`src/rtl/grad_ctrl_pkg.sv`:
```
// Shared types for the gradient frame controller: FSM states, output tag and nominal datapath latency.
package grad_ctrl_pkg;

    localparam int unsigned GRAD_LATENCY = 17;

    typedef enum logic [1:0] {IDLE, RUN, DRAIN} grad_state_t;

    typedef struct packed {
        logic valid;
        logic sof;
        logic eof;
    } grad_tag_t;

endpackage

```
`src/rtl/grad_tag_delay.sv`:
```
// Shift register of frame tags that tracks pixels through the fixed-latency gradient datapath.
module grad_tag_delay
    import grad_ctrl_pkg::*;
#(
    parameter int unsigned DEPTH = GRAD_LATENCY + 1
) (
    input  logic      clk,
    input  logic      rst,
    input  grad_tag_t tag_in,
    output grad_tag_t tag_out
);

    grad_tag_t stage_q [DEPTH];
    grad_tag_t stage_d [DEPTH];

    always_comb begin
        stage_d[0] = tag_in;
        for (int i = 1; i < int'(DEPTH); i++) begin
            stage_d[i] = stage_q[i-1];
        end
    end

    // Clear drops every in-flight tag so nothing emerges after a reset.
    always_ff @(posedge clk) begin
        if (rst) begin
            stage_q <= '{default: '0};
        end else begin
            stage_q <= stage_d;
        end
    end

    assign tag_out = stage_q[DEPTH-1];

endmodule

```
`src/rtl/gradient_frame_ctrl.sv`:
```
// Frame sequencer and credit-based flow control for the gradient datapath.
// Define GRAD_CTRL_STATS_EN to expose frame_cnt, err_sof and err_credit.
module gradient_frame_ctrl
    import grad_ctrl_pkg::*;
#(
    parameter int unsigned DWIDTH    = 10,
    parameter int unsigned MAG_WIDTH = 13,
    parameter int unsigned LATENCY   = GRAD_LATENCY,
    parameter int unsigned CREDITS   = 32
) (
    input  logic                   clk,
    input  logic                   rst,
    input  logic [MAG_WIDTH-1:0]   cfg_threshold,
    input  logic                   cfg_load,
    input  logic                   s_valid,
    output logic                   s_ready,
    input  logic                   s_sof,
    input  logic                   s_eof,
    input  logic signed [DWIDTH+2:0] s_x,
    input  logic signed [DWIDTH+2:0] s_y,
    output logic signed [DWIDTH+2:0] g_x,
    output logic signed [DWIDTH+2:0] g_y,
    output logic                   g_mask,
    output logic [MAG_WIDTH-1:0]   g_threshold,
    input  logic                   credit_ret,
    output logic                   m_valid,
    output logic                   m_sof,
    output logic                   m_eof,
    output logic                   busy,
    output logic                   frame_done
`ifdef GRAD_CTRL_STATS_EN
    ,
    output logic [15:0]            frame_cnt,
    output logic                   err_sof,
    output logic                   err_credit
`endif
);

    localparam int unsigned XW  = DWIDTH + 3;
    localparam int unsigned CW  = $clog2(CREDITS + 1);
    localparam int unsigned DCW = $clog2(LATENCY + 1);

    grad_state_t             state_q, state_d;
    logic [CW-1:0]           credit_q, credit_d;
    logic [DCW-1:0]          drain_cnt_q, drain_cnt_d;
    logic [MAG_WIDTH-1:0]    pending_q, pending_d;
    logic [MAG_WIDTH-1:0]    thr_q, thr_d;
    logic signed [XW-1:0]    gx_q, gx_d, gy_q, gy_d;
    logic                    mask_q, mask_d;
    logic                    done_q, done_d;
    logic                    accept, take, ret_ok, credit_full;
    grad_tag_t               tag_in, tag_out;

    // Pixels accepted in IDLE without sof are swallowed: no mask, no tag, no credit.
    always_comb begin
        credit_full = (credit_q == CW'(CREDITS));
        s_ready     = (state_q != DRAIN) && (credit_q != '0);
        accept      = s_valid & s_ready;
        take        = accept & ((state_q != IDLE) | s_sof);
        ret_ok      = credit_ret & (~credit_full | take);

        state_d     = state_q;
        drain_cnt_d = drain_cnt_q;
        done_d      = 1'b0;
        credit_d    = credit_q;
        pending_d   = cfg_load ? cfg_threshold : pending_q;
        thr_d       = thr_q;
        gx_d        = take ? s_x : '0;
        gy_d        = take ? s_y : '0;
        mask_d      = take;
        tag_in      = '{valid: take, sof: take & s_sof, eof: take & s_eof};

        case ({take, ret_ok})
            2'b10:   credit_d = credit_q - CW'(1);
            2'b01:   credit_d = credit_q + CW'(1);
            default: credit_d = credit_q;
        endcase

        case (state_q)
            IDLE: begin
                if (take) begin
                    thr_d = pending_q;
                    if (s_eof) begin
                        state_d     = DRAIN;
                        drain_cnt_d = DCW'(LATENCY);
                    end else begin
                        state_d = RUN;
                    end
                end
            end
            RUN: begin
                if (take && s_eof) begin
                    state_d     = DRAIN;
                    drain_cnt_d = DCW'(LATENCY);
                end
            end
            DRAIN: begin
                // The eof tag reaches the output on the cycle the count hits zero.
                done_d = (drain_cnt_q == DCW'(1));
                if (drain_cnt_q == '0) begin
                    state_d = IDLE;
                end else begin
                    drain_cnt_d = drain_cnt_q - DCW'(1);
                end
            end
            default: state_d = IDLE;
        endcase
    end

    always_ff @(posedge clk) begin
        if (rst) begin
            state_q     <= IDLE;
            credit_q    <= CW'(CREDITS);
            drain_cnt_q <= '0;
            pending_q   <= '0;
            thr_q       <= '0;
            gx_q        <= '0;
            gy_q        <= '0;
            mask_q      <= 1'b0;
            done_q      <= 1'b0;
        end else begin
            state_q     <= state_d;
            credit_q    <= credit_d;
            drain_cnt_q <= drain_cnt_d;
            pending_q   <= pending_d;
            thr_q       <= thr_d;
            gx_q        <= gx_d;
            gy_q        <= gy_d;
            mask_q      <= mask_d;
            done_q      <= done_d;
        end
    end

    grad_tag_delay #(
        .DEPTH (LATENCY + 1)
    ) u_tag_delay (
        .clk     (clk),
        .rst     (rst),
        .tag_in  (tag_in),
        .tag_out (tag_out)
    );

    assign g_x         = gx_q;
    assign g_y         = gy_q;
    assign g_mask      = mask_q;
    assign g_threshold = thr_q;
    assign m_valid     = tag_out.valid;
    assign m_sof       = tag_out.sof;
    assign m_eof       = tag_out.eof;
    assign busy        = (state_q != IDLE);
    assign frame_done  = done_q;

`ifdef GRAD_CTRL_STATS_EN
    logic [15:0] frame_cnt_q, frame_cnt_d;
    logic        err_sof_q, err_sof_d;
    logic        err_credit_q, err_credit_d;

    always_comb begin
        frame_cnt_d  = frame_cnt_q + 16'(done_q);
        err_sof_d    = err_sof_q | (accept & (((state_q == IDLE) & ~s_sof) |
                                              ((state_q == RUN) & s_sof)));
        err_credit_d = err_credit_q | (credit_ret & credit_full & ~take);
    end

    always_ff @(posedge clk) begin
        if (rst) begin
            frame_cnt_q  <= '0;
            err_sof_q    <= 1'b0;
            err_credit_q <= 1'b0;
        end else begin
            frame_cnt_q  <= frame_cnt_d;
            err_sof_q    <= err_sof_d;
            err_credit_q <= err_credit_d;
        end
    end

    assign frame_cnt  = frame_cnt_q;
    assign err_sof    = err_sof_q;
    assign err_credit = err_credit_q;
`endif

endmodule

```
`config.mk`:
```
export PLATFORM = ihp-sg13g2
export DESIGN_NAME = gradient_frame_ctrl
export DESIGN_NICKNAME = d
export VERILOG_FILES = /design/src/rtl/grad_ctrl_pkg.sv /design/src/rtl/grad_tag_delay.sv /design/src/rtl/gradient_frame_ctrl.sv
export SDC_FILE = /design/constraint.sdc
export NUM_CORES = 1
export LEC_CHECK = 0
export BUFFER_PORTS_ARGS = -buffer_cell sg13g2_buf_4
export CAP_MARGIN = 30
export CORE_UTILIZATION = 35
export CTS_CLUSTER_DIAMETER = 120
export DETAILED_ROUTE_END_ITERATION = 8
export GPL_TIMING_DRIVEN = 0
export PLACE_DENSITY_LB_ADDON = 0.2
export SLEW_MARGIN = 20
export SYNTH_ARGS = -nofsm -noshare
export SYNTH_HDL_FRONTEND = slang
export SYNTH_SLANG_ARGS = --single-unit
```
`constraint.sdc`:
```
create_clock -name clk -period 1.1 [get_ports clk]
set_input_delay 0.165 -clock clk [delete_from_list [all_inputs] [get_ports clk]]
set_output_delay 0.165 -clock clk [all_outputs]
set_load 0.005 [all_outputs]
```
### Word-level counts from Yosys, hierarchy flattened

Cells that the tools add are included.
Widths: inputs -> output; s select.

| word-level totals | value |
|---|---|
| bits in registers | 120 |

| cells by class | value |
|---|---|
| mux-type cells | 11 |
| reduce and logical (&&, ||, !) cells | 13 |
| $add $sub $neg | 3 |
| eq/ne operators | 12 |
| bitwise operators | 10 |

Operators by type and width:

| operator | number |
|---|---|
| $mux 5 | 4 |
| $pmux 5 s3 | 1 |
| $ne 2x2->1 const B | 6 |
| $pmux 6 s2 | 1 |
| $mux 2 | 4 |
| $add 6x1->6 const B | 1 |
| $eq 6x6->1 const B | 1 |
| $pmux 2 s3 | 1 |
| $reduce_bool 6->1 | 1 |
| $sub 6x1->6 const B | 1 |
| $and 1x1->1 | 5 |
| $eq 5x1->1 const B | 1 |
| $logic_not 5->1 | 1 |
| $reduce_and 5->1 | 1 |
| $sub 5x1->5 const B | 1 |
| $eq 2x1->1 const B | 2 |
| $eq 2x2->1 const B | 2 |
| $reduce_bool 2->1 | 2 |
| $reduce_or 2->1 | 2 |
| $not 1->1 | 3 |
| $reduce_and 3->1 | 1 |
| $reduce_bool 3->1 | 1 |
| $logic_and 1x1->1 | 2 |
| $logic_not 2->1 | 1 |
| other kinds (2) | 3 |

### Logic depth before layout (Yosys ltp)

| logic depth | value |
|---|---|
| word-level depth | 8 |
| mapped depth | 9 |
| depth with buffers taken out | 6 |

### Cells and area by module

A second synthesis with hierarchy kept.

| second synthesis, totals | value |
|---|---|
| cell total of the unflattened synthesis | 402 |
| area, all modules | 9057.3 sq um |

By module, submodules not included:

| module | instances | area each (sq um) | cells each | seq. area each (sq um) |
|---|---|---|---|---|
| gradient_frame_ctrl | 1 | 5461.2 | 287 | 3282.2 |
| grad_tag_delay | 1 | 3596.1 | 115 | 2645.4 |

### Worst setup path after synthesis

No wires, ideal clock.

| timing | value |
|---|---|
| path kind | register -> register |
| start | reg credit_q[1] |
| end | reg thr_q[10], in the netlist g_threshold[10] |
| setup time | 0.117 ns |
| arrival time | 1.109 ns |
| cell stages (with the launch flop) | 10 |
| slack | -0.127 ns |
| path buffers | 3 |
| cells stage by stage | dfrbpq_1 nor4_2 nand3b_1 buf_4 nand3_1 or2_1 buf_8 buf_16 mux2_1 and2_1 |

| on the way | value |
|---|---|
| longest elaborated chain between the ends | 5 |

RTL lines:

| what | line | text |
|---|---|---|
| start: declaration | gradient_frame_ctrl.sv:44 | `logic [CW-1:0] credit_q, credit_d;` |
| start signal: assignment | gradient_frame_ctrl.sv:113 | `credit_q <= CW'(CREDITS);` |
| start signal: assignment | gradient_frame_ctrl.sv:123 | `credit_q <= credit_d;` |
| $reduce_bool 6->1 | gradient_frame_ctrl.sv:57 | `s_ready = (state_q != DRAIN) && (credit_q != '0);` |
| $logic_and 1x1->1 | gradient_frame_ctrl.sv:57 |  |
| $and 1x1->1 | gradient_frame_ctrl.sv:58 | `accept = s_valid & s_ready;` |
| $and 1x1->1 | gradient_frame_ctrl.sv:59 | `take = accept & ((state_q != IDLE) \| s_sof);` |
| $reduce_and 2->1 (no line) | - |  |
| end signal: assignment | gradient_frame_ctrl.sv:126 | `thr_q <= thr_d;` |
| end: declaration | gradient_frame_ctrl.sv:47 | `logic [MAG_WIDTH-1:0] thr_q, thr_d;` |

No other way between the ends.
A chain may end at the register's enable or synchronous reset.

### Worst setup path in the final report

| timing | value |
|---|---|
| start | reg credit_q[2] |
| end | reg thr_q[5], in the netlist g_threshold[5] |

Same word-level chain as after synthesis.

==> summary.txt <==
Detailed routing
  • ANT nets after route: 0
  • Drt wl/cell: about 21 µm
  • DRC Markers: 0
  • WL Metal3: between 6 and 7 mm
  • DRT Pass-1 Iters: 4
  • Wl on Metal2: 9.08 mm
  • Vias per Instance: ~4.7
  • Initial DRC Count: 199
  • Total number of vias: 3517
  • Post-Route WL: 15.8 mm
  • Metal4 Wirelength: 542 µm

Clock network
  • Max H-tree Level: 5
  • CTS Sinks: 120
  • Worst skew pair latency: 360 ps
  • Clock root cell: buf_8
  • Clk buf depth: 3
  • CTS tree: done
  • CTS clk-pin slew, worst paths: 20 ps
  • Total clock buffers created by CTS: 49

Placed design
  • I/O Buffers: 90
  • DP HPWL: 10.7 mm
  • Area post-placement: 0.0108 mm²
  • Dpl cells: 620
  • Placer Congestion: 0.518

Finish
  • Fraction of layout cells with a size suffix above 1: 0.251
  • Final #Nets: 780
  • Commonest non-fill, non-tap cells in the layout: 120 x tiehi, 115 x dfrbpq_1, 92 x buf_4
  • Finished Cell Area: 0.0135 mm²
  • Commonest non-fill, non-tap cell in the layout: tiehi
  • Layout fillers: between 1000 and 1500
  • Fin cells: 741
  • Final core occ: 0.574
  • N_diodes: 0
  • Layout Area Growth over Synthesis: 57.9%

Synth
  • Cells after Synth: 393
  • Primary FF master, synth: dfrbpq_1
  • Sequential-to-total area share from yosys stat: 0.688
  • Mapped Area: 0.00854 mm²
  • Distinct cell type count after synthesis: 32
  • Seq cells post-synth: 120
  • Post-synthesis area per instance: 21.7 µm²
  • Syn. warnings: 1

Critical path
  • Max incr delay on CP: 200 ps
  • Most frequent CP cell: buf_16
  • Crit path max fanout: 8
  • WP data required: 1350 ps
  • Crit. End Element: flip-flop
  • CP Launch Type: flip-flop
  • CP Cell Sequence: nor4_2, nand3b_1, buf_4, nand3_1, or2_1, buf_8, buf_16, buf_16, mux2_1, and2_1
  • Crit-path slowest cell: dfrbpq_2
  • R2R setup slack: -240 ps
  • CP Class: reg -> reg
  • Critical path data arrival time: 1590 ps

Floorplan
  • Number of tapcells: 0
  • Num rows: 40
  • Chip height: ~190 µm
  • Core area: roughly 0.024 mm²
  • Die Wd: 191 µm
  • Num ports: 92
  • Initial Utilization: 0.363
  • Die footprint: 0.0366 mm²

GRT
  • GRT overflow: 0
  • Vias in the first global route: about 3600
  • Initial antenna violation count: 0
  • Gr usage total: 0.0588
  • Largest net degree at the start of global routing: 17
  • First-pass GRT wire length: around 24 mm

STA
  • Fin crit period: 1340 ps
  • Hold slack final: 54.7 ps
  • Rel. slew slack: 0.896
  • Period utilisation layout: 1.22
  • Clock skew: 6.31 ps
  • # setup viols final: 54
  • RSZ-0062 raised after global routing: true
  • Setup WS post-layout: -244 ps
  • Fin. Hold Viols: 0
  • Max-fanout violation count: 1
  • Slew at the pin closest to its max-slew limit: 260 ps
  • Max Fclk: 744 MHz
  • Final Max Tran Viols: 0

Outcome
  • Status: finished, violations left
  • Failing checks: max-fanout violations, negative setup slack

Power
  • Max IR drop VDD: 14.3 mV
  • Lkg Pwr: 744 nW
  • Pwr Total: 0.0135 W
  • PD cells: roughly 1000 mW/mm²

Hold path
  • Hold Path Class: in -> reg

Job
  • Max cap viols: 0
==> worst max-delay path, delay by kind of cell, from the launching register on <==
kind | cells | cell delay [ps]
buf+inv | 4 | 330
flops | 1 | 200
mux | 1 | 150
simple gates | 5 | 560
==> logic make-up (layout without fill, tap and decap cells) <==
family,after synthesis,in the layout,share of synthesized area
flops,120,120,0.688
other cells,1,120,0.000850
mux,14,14,0.0304
simple gates,186,186,0.198
xor+xnor,3,3,0.00510
compound gates,38,38,0.0425
buf+inv,31,260,0.0353
==> metrics by stage <==
stage,worst slack (ps),setup TNS [ps]
finish,-244,-10010
global route,-328,-14000
CTS,-212,-6020
detailed placement,-554,-18900
global placement,-218,-7810
floorplan,-100,-1150
==> path summary, 6_finish.rpt <==
check	startpoint	depth (start not counted)	endpoint
max	credit_q[2]	10	g_threshold[5]
min	cfg_load	3	pending_q[3]
min reg2reg	u_tag_delay.stage_d[29]	1	u_tag_delay.stage_d[26]
max reg2reg	credit_q[2]	10	g_threshold[5]
==> final cells by class <==
type                    count  area (µm²)  area share
plain buffers              19         232      0.0172
clock buffers              50        1510       0.112
clock inverters             8        43.5     0.00323
inverters                  10        54.4     0.00403
multi-input cells         241        2460       0.183
flip-flops and latches    120        5890       0.436
tie cells                 120         871      0.0646
repair buffers            173        2430       0.180
==> Yosys cell counts (2+ instances only) <==
library cell,n,share of area
dfrbpq_1,120,0.69
nor2b_1,55,0.058
and2_1,42,0.045
a21oi_1,24,0.025
nand2_1,21,0.018
nand2b_1,18,0.019
nor2_1,17,0.014
buf_1,16,0.014
mux2_1,11,0.023
inv_1,10,0.0064
o21ai_1,8,0.0085
nor4_1,7,0.0089
nand3_1,5,0.0053
nor3_1,5,0.0053
nand4_1,4,0.0051
a22oi_1,3,0.0038
buf_8,3,0.0083
mux2_2,3,0.0070
nand3b_1,3,0.0045
xnor2_1,3,0.0051
a21o_1,2,0.0030
or2_1,2,0.0021
or3_1,2,0.0030
==> flip-flops by register name (all words and copies together) (netlist names) <==
register	cells
credit_q	6
u_tag_delay.tag_out	3
state_q	2
pending_q	13
g_y	13
frame_done	1
drain_cnt_q	5
g_threshold	13
u_tag_delay.stage_d	51
g_x	13
==> routing by layer <==
metal,vias to the layer above,track usage,share of wire
Metal1,1961,-,-
Metal2,1459,0.157,0.57
Metal3,93,0.0853,0.39
Metal4,4,0.000609,0.034
Metal5,-,0,0.000063
==> where the power goes <==
group          total [W]  switching (W)  internal, W
clock            0.00597        0.00164      0.00433
combinational    0.00127       0.000581     0.000687
sequential       0.00626      0.0000972      0.00617
total             0.0135        0.00232       0.0112
==> repair_timing <==
action | CTS | global route
hold buffers | 40 | 0
pin swaps | 11 | 11
resized for setup | 25 | 18
setup buffers | 16 | 9
setup endpoints to repair | 52 | 55
endpoints found under the hold margin | 40 | 0
(Power assumes the default switching activity.)
